This design was run with modified .lib files in place of the original ASAP7 PDK's. Gate delays, capacitances and power were changed (see the excerpt below), so these are not the results of the original ASAP7. The PDK's .lef, .gds and wire RC files are unchanged.

$ cat src/rtl/button_debouncer.sv
// Push-button conditioner: synchronizes a raw, bouncing pin, debounces it with a
// stability counter, and emits level, press/release/long-press pulses and a press count.
module button_debouncer #(
    parameter int SYNC_STAGES       = 2,
    parameter int DEBOUNCE_CYCLES   = 12000,
    parameter int LONG_PRESS_CYCLES = 12000000,
    parameter bit ACTIVE_LOW        = 1'b1
) (
    input  logic       clk,
    input  logic       rst,
    input  logic       btnIn,
    output logic       pressed,
    output logic       pressEvent,
    output logic       releaseEvent,
    output logic       longPress,
    output logic [7:0] pressCount
);
    localparam int CW = $clog2(DEBOUNCE_CYCLES + 1);
    localparam int LW = $clog2(LONG_PRESS_CYCLES + 1);
    localparam logic [CW-1:0] CNT_LAST = CW'(DEBOUNCE_CYCLES - 1);
    localparam logic [LW-1:0] LP_MAX   = LW'(LONG_PRESS_CYCLES);
    localparam logic [LW-1:0] LP_LAST  = LW'(LONG_PRESS_CYCLES - 1);

    typedef enum logic [1:0] {IDLE, PRESS_PEND, HELD, RELEASE_PEND} state_t;

    state_t                 state, state_n;
    logic [SYNC_STAGES-1:0] sync;
    logic [CW-1:0]          cnt, cnt_n;
    logic [LW-1:0]          lp_cnt, lp_n;
    logic                   s;
    logic                   lp_inc;
    logic                   pressed_n, press_ev_n, release_ev_n, long_ev_n;
    logic [7:0]             count_n;

    // sync[0] is the first flop; the pipeline rests at the released pin level
    always_ff @(posedge clk) begin
        if (rst) sync <= {SYNC_STAGES{ACTIVE_LOW}};
        else     sync <= {sync[SYNC_STAGES-2:0], btnIn};
    end

    assign s = sync[SYNC_STAGES-1] ^ ACTIVE_LOW;

    always_comb begin
        state_n      = state;
        cnt_n        = cnt;
        lp_n         = lp_cnt;
        lp_inc       = 1'b0;
        pressed_n    = pressed;
        press_ev_n   = 1'b0;
        release_ev_n = 1'b0;
        long_ev_n    = 1'b0;
        count_n      = pressCount;
        case (state)
            IDLE: begin
                if (s) begin
                    state_n = PRESS_PEND;
                    cnt_n   = CW'(1);
                end
            end
            PRESS_PEND: begin
                if (!s) begin
                    state_n = IDLE;
                    cnt_n   = '0;
                end else if (cnt == CNT_LAST) begin
                    state_n    = HELD;
                    cnt_n      = '0;
                    pressed_n  = 1'b1;
                    press_ev_n = 1'b1;
                    count_n    = pressCount + 8'd1;
                    lp_n       = '0;
                end else begin
                    cnt_n = cnt + CW'(1);
                end
            end
            HELD: begin
                if (!s) begin
                    state_n = RELEASE_PEND;
                    cnt_n   = CW'(1);
                end else begin
                    lp_inc = 1'b1;
                end
            end
            RELEASE_PEND: begin
                // hold time keeps accumulating across a tentative release
                lp_inc = 1'b1;
                if (s) begin
                    state_n = HELD;
                    cnt_n   = '0;
                end else if (cnt == CNT_LAST) begin
                    state_n      = IDLE;
                    cnt_n        = '0;
                    pressed_n    = 1'b0;
                    release_ev_n = 1'b1;
                end else begin
                    cnt_n = cnt + CW'(1);
                end
            end
            default: state_n = IDLE;
        endcase
        if (lp_inc && lp_cnt != LP_MAX) begin
            lp_n      = lp_cnt + LW'(1);
            long_ev_n = (lp_cnt == LP_LAST);
        end
    end

    always_ff @(posedge clk) begin
        if (rst) begin
            state        <= IDLE;
            cnt          <= '0;
            lp_cnt       <= '0;
            pressed      <= 1'b0;
            pressEvent   <= 1'b0;
            releaseEvent <= 1'b0;
            longPress    <= 1'b0;
            pressCount   <= '0;
        end else begin
            state        <= state_n;
            cnt          <= cnt_n;
            lp_cnt       <= lp_n;
            pressed      <= pressed_n;
            pressEvent   <= press_ev_n;
            releaseEvent <= release_ev_n;
            longPress    <= long_ev_n;
            pressCount   <= count_n;
        end
    end
endmodule

$ cat config.mk
export PLATFORM = asap7
export DESIGN_NAME = button_debouncer
export DESIGN_NICKNAME = d
export VERILOG_FILES = /design/src/rtl/button_debouncer.sv
export SDC_FILE = /design/constraint.sdc
export NUM_CORES = 1
export LEC_CHECK = 0
export ABC_AREA = 1
export BC_NLDM_LIB_FILES = /design/modified/asap7sc7p5t_AO_RVT_FF_nldm_211120.lib /design/modified/asap7sc7p5t_INVBUF_RVT_FF_nldm_220122.lib /design/modified/asap7sc7p5t_OA_RVT_FF_nldm_211120.lib /design/modified/asap7sc7p5t_SIMPLE_RVT_FF_nldm_211120.lib /design/modified/asap7sc7p5t_SEQ_RVT_FF_nldm_220123.lib
export BUFFER_PORTS_ARGS = -buffer_cell BUFx2_ASAP7_75t_R
export CORE_ASPECT_RATIO = 1.1
export CORE_MARGIN = 1
export CORE_UTILIZATION = 39
export CORNER = BC
export CTS_CLUSTER_DIAMETER = 50
export DETAILED_ROUTE_END_ITERATION = 10
export GPL_TIMING_DRIVEN = 0
export PLACE_DENSITY_LB_ADDON = 0.3
export REMOVE_ABC_BUFFERS = 1
export SYNTH_ARGS = -nofsm -noshare
export SYNTH_HDL_FRONTEND = slang
export SYNTH_SLANG_ARGS = --single-unit
$ cat constraint.sdc
# times in ps, capacitances in fF
create_clock -name clk -period 470 [get_ports clk]
set_input_delay 47 -clock clk [delete_from_list [all_inputs] [get_ports clk]]
set_output_delay 47 -clock clk [all_outputs]
set_load 0.5 [all_outputs]
$ cat asap7_excerpts/config.mk
# Some lines of asap7/config.mk
# The design's config.mk overrides what is set with ?=.
export DONT_USE_CELLS          = *x1p*_ASAP7* *xp*_ASAP7*
export DONT_USE_CELLS          += SDF* ICG*
export IO_PLACER_H             ?= M4
export IO_PLACER_V             ?= M5
export PLACE_DENSITY ?= 0.60
export MIN_ROUTING_LAYER       ?= M2
export MIN_CLK_ROUTING_LAYER   ?= M4
export MAX_ROUTING_LAYER       ?= M7
$ cat asap7_excerpts/tech.lef
# Some lines of asap7/lef/asap7_tech_1x_201209.lef
LAYER M1
  TYPE ROUTING ;
  DIRECTION VERTICAL ;
  PITCH 0.036 ;
  WIDTH 0.018 ;
END M1
LAYER M2
  TYPE ROUTING ;
  DIRECTION HORIZONTAL ;
  WIDTH 0.018 ;
  PITCH 0.045 0.036 ;
END M2
LAYER M3
  TYPE ROUTING ;
  DIRECTION VERTICAL ;
  PITCH 0.036 ;
  WIDTH 0.018 ;
END M3
LAYER M4
  TYPE ROUTING ;
  DIRECTION HORIZONTAL ;
  PITCH 0.048 ;
  WIDTH 0.024 ;
END M4
LAYER M5
  TYPE ROUTING ;
  DIRECTION VERTICAL ;
  PITCH 0.048 ;
  WIDTH 0.024 ;
END M5
LAYER M6
  TYPE ROUTING ;
  DIRECTION HORIZONTAL ;
  PITCH 0.064 ;
  WIDTH 0.032 ;
END M6
LAYER M7
  TYPE ROUTING ;
  DIRECTION VERTICAL ;
  PITCH 0.064 ;
  WIDTH 0.032 ;
  TYPE ROUTING ;
  DIRECTION VERTICAL ;
END M7
# Some lines of asap7/lef/asap7sc7p5t_28_R_1x_220121a.lef
SITE asap7sc7p5t
  CLASS CORE ;
  SIZE 0.054 BY 0.270 ;
END asap7sc7p5t
$ cat asap7_excerpts/setRC.tcl
# Some lines of asap7/setRC.tcl
# Resistance in kohm and capacitance in fF, per um of wire. Final timing uses extracted values instead.
set_layer_rc -layer M2 -resistance 4.62311E-02 -capacitance 1.84542E-01
set_layer_rc -layer M3 -resistance 3.63251E-02 -capacitance 1.53955E-01
set_layer_rc -layer M4 -resistance 2.03083E-02 -capacitance 1.89434E-01
set_layer_rc -layer M5 -resistance 1.93005E-02 -capacitance 1.71593E-01
set_layer_rc -layer M6 -resistance 1.18619E-02 -capacitance 1.76146E-01
set_layer_rc -layer M7 -resistance 1.25311E-02 -capacitance 1.47030E-01
set_wire_rc -signal -resistance 3.23151E-02 -capacitance 1.73323E-01
set_wire_rc -clock -resistance 5.13971E-02 -capacitance 1.44549E-01
$ cat asap7_excerpts/modified/cells.lib
/* modified .lib: these are not the original PDK's values */
/* An excerpt, not the whole library; the values are the modified ones that the flow read. It holds,
   for a selection of cell families, the type with the most instances after synthesis of run 1. It
   also covers part of the worst setup path after layout of run 1. Some of that path's arcs have
   their delay table, with only the index points near the path's slews and loads. Further tables are
   examples, with their first few index points only. Units and nominal conditions, the same in each
   file, are given once. Other cells, attributes and tables are omitted. */
/* /design/modified/asap7sc7p5t_AO_RVT_FF_nldm_211120.lib (modified) */
library (asap7sc7p5t_AO_RVT_FF_nldm_211120) {
  delay_model : table_lookup;
  capacitive_load_unit (1,ff);
  leakage_power_unit : "1pW";
  time_unit : "1ps";
  voltage_unit : "1V";
  nom_voltage : 0.77;
  lu_table_template (delay_template_7x7_x1) {
    variable_1 : input_net_transition;
    variable_2 : total_output_net_capacitance;
  }
  cell (AOI21x1_ASAP7_75t_R) {
    area : 0.11664;
    leakage_power () {
      value : 46.0518;
    }
    pin (Y) {
      direction : output;
      function : "(!A1 * !B) + (!A2 * !B)";
      timing () {
        related_pin : "A2";
        timing_sense : negative_unate;
        timing_type : combinational;
        cell_fall (delay_template_7x7_x1) {
          index_1 ("20, 40");
          index_2 ("0.36, 0.72");
          values ( \
            "10.6269, 12.0552", \
            "12.8584, 14.6403" \
          );
        }
      }
    }
    pin (A1) {
      direction : input;
      capacitance : 1.23979;
    }
    pin (A2) {
      direction : input;
      capacitance : 1.08977;
    }
    pin (B) {
      direction : input;
      capacitance : 1.24162;
    }
  }
}
/* /design/modified/asap7sc7p5t_INVBUF_RVT_FF_nldm_220122.lib (modified) */
library (asap7sc7p5t_INVBUF_RVT_FF_nldm_211120) {
  lu_table_template (delay_template_7x7_x1) {
    variable_1 : input_net_transition;
    variable_2 : total_output_net_capacitance;
  }
  cell (BUFx2_ASAP7_75t_R) {
    area : 0.0729;
    leakage_power () {
      value : 32.1821;
    }
    pin (Y) {
      direction : output;
      function : "A";
      timing () {
        related_pin : "A";
        timing_sense : positive_unate;
        timing_type : combinational;
        cell_rise (delay_template_7x7_x1) {
          index_1 ("5, 10, 20");
          index_2 ("1.44, 2.88, 5.76");
          values ( \
            "17.1962, 20.2954, 25.7908", \
            "19.2625, 22.3537, 27.8526", \
            "22.9243, 25.9963, 31.4812" \
          );
        }
      }
    }
    pin (A) {
      direction : input;
      capacitance : 0.54819;
    }
  }
  cell (INVx1_ASAP7_75t_R) {
    area : 0.04374;
    leakage_power () {
      value : 19.5697;
    }
    pin (Y) {
      direction : output;
      function : "!A";
    }
    pin (A) {
      direction : input;
      capacitance : 0.74525;
    }
  }
  cell (INVx5_ASAP7_75t_R) {
    area : 0.10206;
    pin (Y) {
      direction : output;
      function : "!A";
      timing () {
        related_pin : "A";
        timing_sense : negative_unate;
        timing_type : combinational;
        cell_fall (delay_template_7x7_x1) {
          index_1 ("160, 320");
          index_2 ("5.76, 11.52");
          values ( \
            "29.3327, 44.1787", \
            "34.2244, 54.3268" \
          );
        }
      }
    }
    pin (A) {
      direction : input;
      capacitance : 3.51898;
    }
  }
}
/* /design/modified/asap7sc7p5t_OA_RVT_FF_nldm_211120.lib (modified) */
library (asap7sc7p5t_OA_RVT_FF_nldm_211120) {
  lu_table_template (delay_template_7x7_x1) {
    variable_1 : input_net_transition;
    variable_2 : total_output_net_capacitance;
  }
  cell (OAI21x1_ASAP7_75t_R) {
    area : 0.11664;
    leakage_power () {
      value : 41.2086;
    }
    pin (Y) {
      direction : output;
      function : "(!A1 * !A2) + (!B)";
      timing () {
        related_pin : "A1";
        timing_sense : negative_unate;
        timing_type : combinational;
        cell_rise (delay_template_7x7_x1) {
          index_1 ("5, 10, 20");
          index_2 ("0.72, 1.44");
          values ( \
            "8.23403, 10.3032", \
            "9.85988, 11.8966", \
            "12.5733, 15.0925" \
          );
        }
      }
    }
    pin (A1) {
      direction : input;
      capacitance : 1.04094;
    }
    pin (A2) {
      direction : input;
      capacitance : 0.906293;
    }
    pin (B) {
      direction : input;
      capacitance : 1.15827;
    }
  }
}
/* /design/modified/asap7sc7p5t_SIMPLE_RVT_FF_nldm_211120.lib (modified) */
library (asap7sc7p5t_SIMPLE_RVT_FF_nldm_250407) {
  lu_table_template (delay_template_7x7) {
    variable_1 : input_net_transition;
    variable_2 : total_output_net_capacitance;
  }
  power_lut_template (power_template_7x7) {
    variable_1 : input_transition_time;
    variable_2 : total_output_net_capacitance;
  }
  cell (AND2x2_ASAP7_75t_R) {
    area : 0.08748;
    cell_leakage_power : 56.6615;
    leakage_power () {
      value : 56.6615;
    }
    pin (Y) {
      direction : output;
      function : "(A * B)";
      timing () {
        related_pin : "A";
        timing_sense : positive_unate;
        timing_type : combinational;
        cell_rise (delay_template_7x7) {
          index_1 ("5, 10");
          index_2 ("1.44, 2.88, 5.76");
          values ( \
            "15.3928, 18.0285, 22.5751", \
            "16.4202, 19.0534, 23.594" \
          );
        }
      }
    }
    pin (A) {
      direction : input;
      capacitance : 0.463732;
    }
    pin (B) {
      direction : input;
      capacitance : 0.473149;
    }
  }
  cell (NAND2x1_ASAP7_75t_R) {
    area : 0.08748;
    cell_leakage_power : 39.4323;
    leakage_power () {
      value : 39.4323;
    }
    pin (Y) {
      direction : output;
      function : "(!A) + (!B)";
      timing () {
        related_pin : "A";
        timing_sense : negative_unate;
        timing_type : combinational;
        cell_rise (delay_template_7x7) {
          index_1 ("40, 80");
          index_2 ("0.72, 1.44, 2.88");
          values ( \
            "15.8328, 18.7897, 23.8845", \
            "21.722, 25.6005, 32.3108" \
          );
        }
      }
      internal_power () {
        related_pin : "B";
        rise_power (power_template_7x7) {
          index_1 ("5, 10, 20");
          index_2 ("0.72, 1.44, 2.88");
          values ( \
            "0.258992, 0.283162, 0.305277", \
            "0.236216, 0.257186, 0.281577", \
            "0.228164, 0.240709, 0.257539" \
          );
        }
      }
    }
    pin (A) {
      direction : input;
      capacitance : 0.830815;
    }
    pin (B) {
      direction : input;
      capacitance : 0.832023;
    }
  }
  cell (NOR2x1_ASAP7_75t_R) {
    area : 0.08748;
    cell_leakage_power : 22.019;
    leakage_power () {
      value : 22.019;
    }
    pin (Y) {
      direction : output;
      function : "(!A * !B)";
      timing () {
        related_pin : "B";
        timing_sense : negative_unate;
        timing_type : combinational;
        cell_fall (delay_template_7x7) {
          index_1 ("20, 40, 80");
          index_2 ("1.44, 2.88, 5.76");
          values ( \
            "14.1689, 19.3568, 27.914", \
            "18.001, 24.8092, 35.4071", \
            "23.1147, 32.0647, 46.1051" \
          );
        }
      }
      internal_power () {
        related_pin : "B";
        rise_power (power_template_7x7) {
          index_1 ("5, 10");
          index_2 ("0.72, 1.44, 2.88");
          values ( \
            "0.49536, 0.506808, 0.516015", \
            "0.482633, 0.492126, 0.504637" \
          );
        }
      }
    }
    pin (A) {
      direction : input;
      capacitance : 1.22017;
    }
    pin (B) {
      direction : input;
      capacitance : 1.23669;
    }
  }
  cell (OR2x2_ASAP7_75t_R) {
    area : 0.08748;
    cell_leakage_power : 75.8273;
    leakage_power () {
      value : 75.8273;
    }
    pin (Y) {
      direction : output;
      function : "(A) + (B)";
      timing () {
        related_pin : "A";
        timing_sense : positive_unate;
        timing_type : combinational;
        cell_rise (delay_template_7x7) {
          index_1 ("5, 10");
          index_2 ("1.44, 2.88, 5.76");
          values ( \
            "16.7119, 19.4676, 24.3256", \
            "18.5379, 21.2865, 26.1535" \
          );
        }
      }
    }
    pin (A) {
      direction : input;
      capacitance : 0.510966;
    }
    pin (B) {
      direction : input;
      capacitance : 0.509117;
    }
  }
  cell (XOR2x2_ASAP7_75t_R) {
    area : 0.16038;
    cell_leakage_power : 83.5916;
    leakage_power () {
      value : 83.5916;
    }
    pin (Y) {
      direction : output;
      function : "(A * !B) + (!A * B)";
      timing () {
        related_pin : "A";
        timing_sense : non_unate;
        timing_type : combinational;
        cell_rise (delay_template_7x7) {
          index_1 ("5, 10");
          index_2 ("1.44, 2.88, 5.76");
          values ( \
            "37.3187, 41.4953, 48.6052", \
            "39.6893, 43.8726, 50.981" \
          );
        }
      }
    }
    pin (A) {
      direction : input;
      capacitance : 1.16512;
    }
    pin (B) {
      direction : input;
      capacitance : 1.26564;
    }
  }
}
/* /design/modified/asap7sc7p5t_SEQ_RVT_FF_nldm_220123.lib (modified) */
library (asap7sc7p5t_SEQ_RVT_FF_nldm_220123) {
  lu_table_template (delay_template_7x7) {
    variable_1 : input_net_transition;
    variable_2 : total_output_net_capacitance;
  }
  power_lut_template (passive_power_template_7x1) {
    variable_1 : input_transition_time;
  }
  cell (DFFHQNx1_ASAP7_75t_R) {
    area : 0.2916;
    leakage_power () {
      value : 57.2652;
    }
    pin (QN) {
      direction : output;
      function : "IQN";
      timing () {
        related_pin : "CLK";
        timing_sense : non_unate;
        timing_type : rising_edge;
        cell_rise (delay_template_7x7) {
          index_1 ("20, 40");
          index_2 ("1.44, 2.88, 5.76, 11.52");
          values ( \
            "61.8375, 70.006, 83.6832, 107.619", \
            "67.4053, 75.571, 89.2465, 113.182" \
          );
        }
      }
    }
    pin (CLK) {
      direction : input;
      capacitance : 0.401948;
      internal_power () {
        when : "(!D * !QN)";
        fall_power (passive_power_template_7x1) {
          index_1 ("5, 10");
          values ( \
            "0.423364, 0.419947" \
          );
        }
      }
    }
    pin (D) {
      direction : input;
      capacitance : 0.478439;
    }
    ff (IQN,IQNN) {
      clocked_on : "CLK";
      next_state : "!D";
    }
  }
}
Results with the modified .lib:
* Yosys cells after proc, flatten, opt, wreduce, memory -nomap -nowiden *
Index checks and enable logic that the tools add are counted.
Widths: inputs -> output; s select.

storage, ports and cells
  bits in registers = 54
  input port bits = 3
  output and inout port bits = 12
  word-level logic and storage cells = 69

cells by class
  add/sub/neg operators = 3
  equality and inequality tests = 15
  mux-type cells = 25
  bitwise logic cells = 4
  reductions and logical operators = 13

operators with widths
  cell                   number
  $mux 24                4
  $mux 14                5
  $pmux 14 s4            1
  $add 24x1->24 const B  1
  $eq 24x24->1 const B   1
  $ne 24x24->1 const B   1
  $add 14x1->14 const B  1
  $eq 14x14->1 const B   1
  $mux 2                 6
  $ne 2x2->1 const B     6
  $add 8x1->8 const B    1
  $pmux 2 s4             1
  $mux 1                 6
  $ne 3x3->1 const B     2
  $reduce_and 3->1       2
  $reduce_bool 2->1      3
  $reduce_or 3->1        2
  $reduce_and 5->1       1
  $eq 2x2->1 const B     2
  $not 1->1              4
  $pmux 1 s2             2
  $reduce_and 4->1       1
  $eq 2x1->1 const B     1
  $logic_not 2->1        1
  4 further kinds        4

* Logic depth before layout (Yosys ltp) *
Gate-level depths: netlist of run 1.

  depth after elaboration = 5
  gate-level depth with buffers = 10
  depth with buffers taken out = 10

* Worst setup path before layout of run 1 *
Ideal clock, no wire load.

  path type = flip-flop to flip-flop
  from = reg lp_cnt[10]
  to = reg lp_cnt[6]
  setup time = 22.3 ps
  data arrival time = 244.4 ps
  required time = 447.7 ps
  setup slack = 203.2 ps
  cell stages (with the launch flop) = 10
  buffers on the path = 1
  clock period less this slack = 266.8 ps
  cells stage by stage = DFFHQNx1 > INVx5 > NOR2x1 > NAND2x1 > NOR2x1 > NAND2x1 > OAI21x1 > BUFx6f > NAND2x1 > AND2x4

on the way
  cells in the longest elaborated chain, start to end = 4
  elaborated cells between the ends (all ways) = 7
  classes of those cells = eq/ne (2); mux (1); reduce/logical (4)

ends and longest elaborated chain
  item                                                              RTL line  RTL
  from (decl)                                                       29        logic [LW-1:0] lp_cnt, lp_n;
  from (signal assigned)                                            119       lp_cnt <= lp_n;
  $ne 24x24->1 (*)                                                  100       if (lp_inc && lp_cnt != LP_MAX) begin
  $logic_and 1x1->1 (*)                                             100
  $ne 2x1->1 (no source line) or $reduce_bool 2->1 (tied branches)  --
  $reduce_and 3->1 (no source line)                                 --

Every way passes the cells marked *; elsewhere a longest branch is shown, timed or not.
A chain may end at the register's enable or synchronous reset.

* Worst setup path after layout of run 1 *
  from = reg cnt[9]
  to = reg pressCount[7]

on the way
  cells in the longest elaborated chain, start to end = 2

ends and longest elaborated chain
  item                               RTL line  RTL
  from (decl)                        28        logic [CW-1:0] cnt, cnt_n;
  from (signal assigned)             118       cnt <= cnt_n;
  $eq 14x14->1                       64        end else if (cnt == CNT_LAST) begin
  $reduce_and 3->1 (no source line)  --
  to (signal assigned)               124       pressCount <= count_n;
  to (decl)                          16        output logic [7:0] pressCount

No other way between the ends.

* Cells and area after synthesis of run 1, for the excerpt's cell types *
cells by type
  library cell                   number  total area (µm²)
  NAND2x1                        131     11.460
  NOR2x1                         68      5.949
  INVx1                          56      2.449
  DFFHQNx1                       54      15.746
  AOI21x1                        37      4.316
  OAI21x1                        22      2.566
  AND2x2                         13      1.137
  BUFx2                          12      0.875
  XOR2x2                         6       0.962
  INVx5                          3       0.306
  OR2x2                          3       0.262
  types not in the excerpt (19)  97      13.209
  all cells                      502     59.239

* Cell delays on the worst setup path of the routed design of run 1 *
Extracted parasitics: loads include the wires, and delays are computed at the effective capacitance, not at the whole load.

start of the path
  path type = flip-flop to flip-flop
  clock arrival at the launching flip-flop = 60.0 ps

arcs
  library cell  timing arc  edge in and out  wire delay to the input (ps)  slew at the input (ps)  load (fF)  cell delay (ps)
  DFFHQNx1      CLK to QN   rise to rise     0.0                           26.1                    4.99       81.6
  NOR2x1        A to Y      rise to fall     0.3                           58.5                    3.35       32.7
  NAND3x1       C to Y      fall to rise     0.3                           39.0                    2.82       27.0
  NOR2x1        B to Y      rise to fall     0.4                           30.4                    2.22       19.3
  NAND3x1       A to Y      fall to rise     0.3                           23.2                    39.44      106.0
  INVx5         A to Y      rise to fall     12.0                          253.9                   7.85       38.4
  NAND2x1       A to Y      fall to rise     0.5                           70.2                    1.19       22.6
  AOI21x1       A2 to Y     rise to fall     0.1                           23.6                    0.56       11.8

at the end point
  data arrival time = 413.3 ps
  required time = 522.5 ps
  setup slack = 109.2 ps

Results with the modified .lib:
==> results of run 1 <==
[layout make-up]
type                       count  share of cell area, %
clock inverter                 2                  0.189
multi-input combinational    358                   61.8
inverter                      67                   5.26
clock buffer                   6                   1.06
tap                           94                   4.44
sequential                    54                   25.5
timing repair buffer          15                   1.77
[final timing paths]
path | start | end | slack (ps) | cells after the start
worst max-delay path | cnt[9] | pressCount[7] | 109 | 7
worst min-delay path | btnIn | sync[0] | 14 | 3
worst max register to register | cnt[9] | pressCount[7] | 109 | 7
worst min register to register | sync[0] | sync[1] | 43 | 1
[worst max-delay path, delay by kind of cell (launching register included)]
| kind | cells | cell delay (ps) |
|---|---|---|
| AOI/OAI and AO/OA | 1 | 12 |
| DFF | 1 | 82 |
| buffers and inverters | 1 | 38 |
| and+or+nand+nor | 5 | 208 |
[flip-flops by register name, summed over array words and instances, names as in the netlist]
register / cells
cnt: 14
pressEvent: 1
lp_cnt: 24
sync: 2
pressCount: 8
releaseEvent: 1
longPress: 1
state: 2
pressed: 1
[layout by cell type, fill, tap and decap left out, types with 7 or more instances in the layout]
master      n
NOR2x1     68
INVx2       7
DFFHQNx1   54
BUFx2      15
AOI21x1    37
NAND3x1    45
INVx1      57
OAI21x1    22
NAND2x1   131
AND2x2     13
[routing by layer]
layer	vias up	wire length, um
M7	-	0
M4	12	41
M1	1551	-
M5	0	16
M3	73	511
M2	2003	405
M6	0	0
[repair_timing]
| item | 4_1_cts | 5_1_grt |
|---|---|---|
| setup endpoints to repair | 0 | 0 |
| hold buffers | 1 | 0 |
| endpoints found under the hold margin | 1 | 0 |
| resized for setup | 0 | 0 |
[cell families after synthesis]
group	synth area share, %
buffers and inverters	8.98
xor gates and xnor gates	1.90
and+or+nand+nor	47.9
DFF	26.6
AOI/OAI and AO/OA	14.6
[stage by stage]
stage          std cells  power, W  utilization [%]
3_5_place_dp         587  0.000115             41.0
6_report             596  0.000187             41.5
4_1_cts              596  0.000189             41.5
3_3_place_gp         587  0.000115             41.0
5_1_grt              596  0.000195             41.5
2_1_floorplan        479  0.000111                -
[power by group through the flow]
| stage | Combinational, W | Clock (W) | Sequential (W) |
|---|---|---|---|
| 2_1_floorplan | 0.00000590 | 0 | 0.000105 |
| 3_3_place_gp | 0.00000985 | 0 | 0.000105 |
| 3_5_place_dp | 0.00000984 | 0 | 0.000105 |
| 4_1_cts | 0.00000998 | 0.0000784 | 0.000101 |
| 5_1_grt | 0.0000105 | 0.0000835 | 0.000101 |
| 6_report | 0.00000981 | 0.0000763 | 0.000101 |
==> out/results.tsv, run 1 <==
stage	metric	value	unit
grt	vias in the first global route	3651	
floorplan	Core Footprint	149	um2
floorplan	Die ar.	205	um2
cells_and_area	multi-input logic area	38.2	um2
setup_path	Crit. End Element	flop	
logic_synthesis	Yosys cell types	30	
sta	setup ws final	109	ps
clock_tree	clk sinks	54	
sta	final setup TNS	0	ps
grt	first-pass GRT wire length	1670	um
grt	largest net degree at the start of global routing	31	
cells_and_area	fin nets	504	
logic_synthesis	Post-Syn Area	59.2	um2
cells_and_area	share of cells above drive strength 1	14.5	%
cells_and_area	P&R area growth vs syn	4.28	%
cells_and_area	Reg area	15.7	um2
pwr	sequential fraction of design power	53.9	%
pwr	Comb pwr share	5.3	%
detailed_routing	Starting DRT DRC Count	55	
sta	fin crit share	76.8	%
logic_synthesis	share of the synthesized area in the top cell type	26.6	%
grt	GR Util M2	13.2	%
sta	max_slew headroom	11.2	%
detailed_routing	vias per cell	6.11	
sta	Period minus WS final	361	ps
sta	Hold Worst Slack	13.7	ps
setup_path	Crit Path Class	reg2reg	
logic_synthesis	Seq/Total Area, Yosys	26.6	%
placement	hpwl dp	714	um
logic_synthesis	#FFs+latches synth	54	
setup_path	Slowest cell on crit path	NAND3x1	
sta	Slew @ Worst Pin	284	ps
floorplan	I/O pins	15	
sta	RSZ-0062 raised after global routing	no	
setup_path	Arr. time, crit path	413	ps
logic_synthesis	synth cell count leaders	NAND2x1 (131), NOR2x1 (68), INVx1 (56)	
placement	number of port buffers	14	
min_path	HP Class	in2reg	
pwr	switching share of power	31.7	%
setup_path	CP cell instances	NOR2x1 -> NAND3x1 -> NOR2x1 -> NAND3x1 -> INVx5 -> NAND2x1 -> AOI21x1	
logic_synthesis	Post-synth ARST share	0	%
grt	GR Layer Usage M4	1.78	%
floorplan	Core Rows	47	
placement	placed cell areas	60.9	um2
outcome	status	finished clean	
grt	M3 GRT Util	13.3	%
pwr	net load switching power	0.0000593	W
detailed_routing	drt wl/cell	1.63	um
pwr	maximum VDD drop	1160	uV
detailed_routing	# DRC	0	
clock_tree	cts bufs inserted	5	
setup_path	Max FO, Critical Path	30	
setup_path	Critical Path Start Type	flop	
sta	max-slew violations	0	
sta	fmax	2.77	GHz
clock_tree	CTS HTree Levels	2	
setup_path	Worst path max stage delay	106	ps
detailed_routing	total routed wirelength	974	um
pwr	Power Density	3020	nW/um2
floorplan	Die H	14.9	um
cells_and_area	# diodes	0	
sta	final-report hold violation count	0	
clock_tree	Worst-path clk slew	26	ps
grt	GR Overflow Total	0	
placement	pre-CTS WS	37.8	ps
logic_synthesis	Synth Instances	502	
pwr	Pint	0.000127	W
detailed_routing	ANT nets after route	0	
sta	final setup violation count	0	
setup_path	Worst Path Required	522	ps
detailed_routing	DR vias	3639	
logic_synthesis	Post-Syn Area per Cell	0.118	um2
logic_synthesis	Synth area leaders	DFFHQNx1 (27%), NAND2x1 (19%), NAND3x1 (12%)	
logic_synthesis	area leader, netlist	DFFHQNx1	
placement	GP Congestion	0.509	
cells_and_area	fin area	61.8	um2
pwr	clock power share	40.9	%
sta	clock skew	2.98	ps
pwr	Leak	18.3	nW
detailed_routing	TritonRoute pass-1 iters	5	
logic_synthesis	top-count cell post-synth	NAND2x1	
run	MaxCap Viol Count	0	
logic_synthesis	Synth Flop Type	DFFHQNx1	
cells_and_area	fill cell count	780	
grt	most utilized layer in the global route result	M3	
floorplan	initial core utilization	39.8	%
grt	GRT Total Usage	6.17	%
clock_tree	Clock Tree Root	BUFx4	
floorplan	width of the die	13.8	um
clock_tree	Post-CTS Setup Bufs	0	
clock_tree	clock buffer depth	2	
clock_tree	worst-skew pair later-pin latency	60	ps
clock_tree	CTS tree	done	
logic_synthesis	YS warnings	1	
Note: power is estimated with default switching activity, not from simulation.
==> inputs of run 2 (changes only) <==
Settings changed: ABC_AREA 1 to 0.
Clock period 470 ps to 295 ps, I/O delays scaled along.
Results with the modified .lib:
==> run 2 against run 1 <==
Against the previous run: worst setup slack worse by 100 ps; critical path type unchanged; non-clock buffer count is 3 higher; via count is 14% lower; maximum frequency is 26% higher; clock power is 38% higher; core utilization is 0.98 points higher.
==> out/results.tsv, run 2 <==
stage	metric	value	unit
outcome	status	finished clean	
clock_tree	cts bufs inserted	5	
logic_synthesis	share of the synthesized area in the top cell type	35.8	%
floorplan	Core Rows	40	
setup_path	Max FO, Critical Path	7	
clock_tree	CTS tree	done	
logic_synthesis	Compound-Gate Fraction of Synth Area	22.0	%
logic_synthesis	top-count cell post-synth	DFFHQNx1	
logic_synthesis	Post-Syn Area	44.0	um2
min_path	HP Class	in2reg	
setup_path	Worst Path Required	340	ps
cells_and_area	Largest register FFs	24	
pwr	total power draw	0.000324	W
logic_synthesis	Synth area leaders	DFFHQNx1 (36%), AO21x1 (5.8%), OR4x1 (5.3%)	
setup_path	Worst R2R End	lp_cnt[23]	
logic_synthesis	Synth Flop Type	DFFHQNx1	
floorplan	Die H	13.1	um
min_path	hold path cells	4	
floorplan	initial core utilization	40.4	%
logic_synthesis	YS warnings	1	
cells_and_area	share of cells above drive strength 1	22.4	%
placement	hpwl dp	522	um
detailed_routing	Starting DRT DRC Count	90	
floorplan	width of the die	12.1	um
setup_path	Arr. time, crit path	330	ps
detailed_routing	ANT nets after route	0	
detailed_routing	DR vias	3140	
logic_synthesis	adder-cell share of the synthesized area	0	%
clock_tree	Clock Tree Root	BUFx4	
floorplan	Core Footprint	109	um2
pwr	Power Density	6980	nW/um2
clock_tree	CTS HTree Levels	2	
sta	clock skew	4.32	ps
sta	Slew @ Worst Pin	157	ps
setup_path	Critical R2R Launch	lp_cnt[1]	
clock_tree	clk sinks	54	
min_path	Hold Path End	sync[0]	
logic_synthesis	Post-synth ARST share	0	%
detailed_routing	# DRC	0	
detailed_routing	vias per cell	7.12	
pwr	Leak	13.9	nW
cells_and_area	fill cell count	563	
sta	final setup violation count	0	
setup_path	reg-to-reg slack, setup	9	ps
sta	final-report hold violation count	0	
sta	Period minus WS final	286	ps
sta	final setup TNS	0	ps
logic_synthesis	Post-Syn Area per Cell	0.122	um2
cells_and_area	commonest cells after routing, fill and taps aside	INVx1 (51), DFFHQNx1 (51), AO21x1 (28)	
sta	max-slew violations	0	
clock_tree	clock buffer depth	2	
placement	GP Congestion	0.532	
cells_and_area	fin nets	364	
cells_and_area	# diodes	0	
setup_path	Crit Path Class	reg2reg	
run	MaxCap Viol Count	0	
sta	RSZ-0062 raised after global routing	no	
setup_path	Critical Path Start Type	flop	
floorplan	Die ar.	159	um2
grt	first-pass GRT wire length	1270	um
detailed_routing	TritonRoute pass-1 iters	3	
floorplan	I/O pins	15	
logic_synthesis	Seq/Total Area, Yosys	35.8	%
logic_synthesis	Yosys cell types	31	
cells_and_area	Top Registers	lp_cnt (24), cnt (14), pressCount (8)	
setup_path	Crit. End Element	flop	
logic_synthesis	simple-gate share of the synthesized area	31.5	%
logic_synthesis	area leader, netlist	DFFHQNx1	
logic_synthesis	XOR/XNOR share of the synthesized area	0.729	%
clock_tree	worst-skew pair later-pin latency	60	ps
logic_synthesis	combinational family with the most area after synthesis	simple AND/OR/NAND/NOR gates	
detailed_routing	drt wl/cell	1.76	um
detailed_routing	total routed wirelength	777	um
pwr	maximum VDD drop	2040	uV
placement	number of port buffers	14	
sta	max_slew headroom	51.0	%
logic_synthesis	#FFs+latches synth	54	
grt	GRT Total Usage	5.90	%
sta	fmax	3.50	GHz
logic_synthesis	Synth Instances	361	
setup_path	reg2reg path depth	5	
sta	fin crit share	96.8	%
grt	largest net degree at the start of global routing	36	
cells_and_area	Top reg by flops	lp_cnt	
logic_synthesis	synth cell count leaders	DFFHQNx1 (54), INVx1 (51), AO21x1 (29)	
cells_and_area	P&R area growth vs syn	5.37	%
grt	vias in the first global route	2849	
grt	GR Overflow Total	0	
min_path	Hold Crit Start	btnIn	
clock_tree	Worst-path clk slew	28	ps
==> run 2: worst max path at each step <==
| stage | start | endpoint | slack [ps] | cells past startpoint |
|---|---|---|---|---|
| 2_1_floorplan | state[1] | cnt[8] | -6 | 5 |
| 3_3_place_gp | rst | lp_cnt[12] | -114 | 5 |
| 3_5_place_dp | rst | lp_cnt[12] | -118 | 5 |
| 4_1_cts | sync[1] | lp_cnt[19] | 2 | 5 |
| 5_1_grt | cnt[1] | pressCount[7] | 3 | 5 |
| 6_report | lp_cnt[1] | lp_cnt[23] | 9 | 5 |
==> run 2: critical path, cell delays in order (launching register included) <==
cell and delay (ps):
DFFHQNx2 84, OR4x2 54, OR4x1 40, OR4x1 46
OR4x1 37, OAI21x1 7
==> run 2: kinds of logic (layout without fill, tap and decap cells) <==
kind of cell | after synthesis | after routing
xor gates and xnor gates | 2 | 2
DFF | 54 | 54
and+or+nand+nor | 144 | 144
buffers and inverters | 77 | 76
AOI/OAI and AO/OA | 84 | 85
==> run 2: timing repair <==
item                                    in CTS  in global routing
hold buffers                                 2                  0
setup buffers                                2                  0
hold endpoints to repair                     1                  0
pin swaps                                    1                  0
endpoints found under the setup margin      21                  7
resized for setup                            3                  5
gates cloned                                 1                  0
==> run 2: per-layer routing <==
| layer | part of all wire (%) | vias to the layer above | routed length (um) | global-route usage (%) |
|---|---|---|---|---|
| M2 | 42 | 1738 | 329 | 13.4 |
| M4 | 6.3 | 11 | 49 | 1.47 |
| M5 | 1.5 | 0 | 12 | 1.59 |
| M3 | 50 | 116 | 385 | 12.2 |
| M1 | - | 1275 | - | - |
| M7 | 0 | - | 0 | 0 |
| M6 | 0 | 0 | 0 | 0 |
==> run 2: metrics by stage <==
step | setup WS [ps] | std cells | hold slack, ps | utilization [%] | instance area [um2]
final | 9.34 | 441 | 15.6 | 42.5 | 46.4
after global placement | -114 | 429 | 41.3 | 41.5 | 45.2
after detailed placement | -118 | 429 | 41.3 | 41.5 | 45.2
after CTS | 2.33 | 441 | 14.0 | 42.5 | 46.3
after floorplan | -5.58 | 335 | 21.4 | - | 41.9
after global routing | 3.19 | 441 | 14.5 | 42.5 | 46.4
==> run 2: layout make-up <==
class                      count  area, um2  area share [%]
multi-input combinational    231       24.1            51.9
sequential                    54       15.8            34.0
tap                           80       2.33            5.03
inverter                      51       2.25            4.84
timing repair buffer          18       1.34            2.89
clock buffer                   5      0.510            1.10
clock inverter                 2      0.102           0.220
==> run 2: power by group <==
part           switching [W]  leakage, nW  total [W]  internal, W
Clock              0.0000741        0.170   0.000105    0.0000313
Combinational      0.0000293         10.4  0.0000477    0.0000184
Sequential        0.00000818         3.41   0.000171     0.000163
==> inputs of run 3 (changes only) <==
Settings changed: BUFFER_PORTS_ARGS -buffer_cell BUFx2_ASAP7_75t_R to unset, DONT_BUFFER_PORTS set to 1.
Results with the modified .lib:
==> run 3 against run 2 <==
Against the previous run: first-iteration DRC count is 32% lower; clock skew is 0.52 ps lower; sequential cell count unchanged; maximum frequency about the same; wire length up 1.7%; sequential power hardly changed; non-clock buffer count decreased by 9; critical endpoint unchanged; largest cell class unchanged; largest power group unchanged; highest routed layer unchanged.
==> out/results.tsv, run 3 (synthesis gave the netlist of run 2 again) <==
stage	metric	value	unit
clock_tree	clock buffer depth	2	
floorplan	initial core utilization	40.4	%
sta	RSZ-0062 raised after global routing	no	
clock_tree	Clock Tree Root	BUFx4	
cells_and_area	share of cells above drive strength 1	20.1	%
cells_and_area	Reg area	15.8	um2
sta	Slew @ Worst Pin	248	ps
sta	final setup violation count	0	
detailed_routing	DR vias	3074	
placement	GP Congestion	0.528	
setup_path	Crit Path Class	reg2reg	
floorplan	width of the die	12.1	um
setup_path	reg2reg path depth	5	
pwr	Power Density	7400	nW/um2
floorplan	Die ar.	159	um2
clock_tree	cts bufs inserted	5	
setup_path	Critical Path Start Type	flop	
detailed_routing	drt wl/cell	1.82	um
placement	placed cell count	415	
cells_and_area	most common cell after layout, fill and taps aside	INVx1	
pwr	Leak	13.8	nW
grt	GR Overflow Total	0	
grt	GRT Total Usage	5.97	%
detailed_routing	TritonRoute pass-1 iters	3	
cells_and_area	Final Non-Filler Cells	433	
floorplan	I/O pins	15	
setup_path	Crit. End Element	flop	
clock_tree	Worst-path clk slew	25	ps
min_path	Hold Crit Start	rst	
clock_tree	CTS tree	done	
setup_path	Arr. time, crit path	331	ps
detailed_routing	ANT nets after route	0	
grt	first-pass GRT wire length	1290	um
grt	largest net degree at the start of global routing	36	
setup_path	Max FO, Critical Path	7	
detailed_routing	total routed wirelength	790	um
placement	number of port buffers	0	
sta	clock skew	3.80	ps
sta	final setup TNS	0	ps
cells_and_area	Largest register FFs	24	
detailed_routing	# DRC	0	
run	MaxCap Viol Count	0	
sta	fin crit share	96.9	%
placement	placed cell areas	44.2	um2
floorplan	Core Rows	40	
cells_and_area	# diodes	0	
grt	most utilized layer in the global route result	M2	
cells_and_area	commonest cells after routing, fill and taps aside	INVx1 (52), DFFHQNx1 (51), AO21x1 (28)	
cells_and_area	fin nets	355	
cells_and_area	multi-input logic area	24.0	um2
cells_and_area	P&R area growth vs syn	4.27	%
setup_path	Worst setup endpoint	lp_cnt[23]	
setup_path	Setup crit start	lp_cnt[1]	
min_path	HP Class	in2reg	
clock_tree	clk sinks	54	
setup_path	reg-to-reg slack, setup	9	ps
grt	GR Util M2	14.2	%
cells_and_area	Top Registers	lp_cnt (24), cnt (14), pressCount (8)	
clock_tree	CTS HTree Levels	2	
detailed_routing	Starting DRT DRC Count	61	
cells_and_area	Top reg by flops	lp_cnt	
sta	fmax	3.50	GHz
grt	vias in the first global route	2812	
floorplan	Core Footprint	109	um2
setup_path	Worst R2R End	lp_cnt[23]	
grt	GR Layer Usage M4	1.62	%
setup_path	Critical R2R Launch	lp_cnt[1]	
pwr	total power draw	0.000340	W
cells_and_area	fin area	45.9	um2
sta	final-report hold violation count	0	
pwr	maximum VDD drop	2600	uV
cells_and_area	fill cell count	551	
placement	hpwl dp	525	um
grt	M3 GRT Util	11.8	%
detailed_routing	vias per cell	7.10	
sta	Period minus WS final	286	ps
setup_path	Worst Path Required	340	ps
sta	max_slew headroom	22.4	%
floorplan	Die H	13.1	um
outcome	status	finished clean	
sta	max-slew violations	0	
clock_tree	worst-skew pair later-pin latency	60	ps
-- run 3: worst min path at each step --
stage	endpoint	slack, ps	depth (start not counted)
floorplan	cnt[3]	21	1
global placement	lp_cnt[8]	25	1
detailed placement	lp_cnt[8]	26	1
CTS	lp_cnt[3]	2	3
global route	lp_cnt[3]	2	3
finish	lp_cnt[3]	3	3
-- run 3: worst max-delay path, stage by stage, from the launching register on --
cell and delay [ps]:
DFFHQNx2 83, OR4x1 55, OR4x1 42, OR4x1 46, OR4x1 37, OAI21x1 7
-- run 3: per-layer routing --
metal | routed length, um | share of wire (%)
M3 | 387 | 49
M4 | 56 | 7.1
M6 | 0 | 0
M2 | 333 | 42
M5 | 13 | 1.6
M7 | 0 | 0
-- run 3: power breakdown --
part	leakage [nW]	total (W)	internal, W	switching, W
Clock	0.228	0.000119	0.0000404	0.0000782
Sequential	3.41	0.000170	0.000163	0.00000741
Combinational	10.2	0.0000511	0.0000208	0.0000303
Total	13.8	0.000340	0.000224	0.000116
-- run 3: layout make-up --
class / count / share of cell area [%]
Clock buffer: 6 / 1.43
Sequential cell: 54 / 34.4
Timing Repair Buffer: 9 / 1.59
Tap cell: 80 / 5.08
Clock inverter: 2 / 0.254
Inverter: 51 / 4.86
Multi-Input combinational cell: 231 / 52.4
-- run 3: per-stage QoR --
stage,util [%],worst slack (ps),hold WS (ps)
final,42.1,9.15,3.13
after global routing,42.1,1.08,1.81
after CTS,41.7,0.792,1.91
after detailed placement,40.5,-31.8,26.0
after global placement,40.5,-30.9,24.9
after floorplan,-,-5.58,21.4
-- run 3: timing repair --
action	4_1_cts	5_1_grt
cloned	1	0
resized for setup	2	4
setup buffers	1	4
endpoints found under the hold margin	18	0
pin swaps	1	1
hold buffers	4	0
endpoints found under the setup margin	13	12
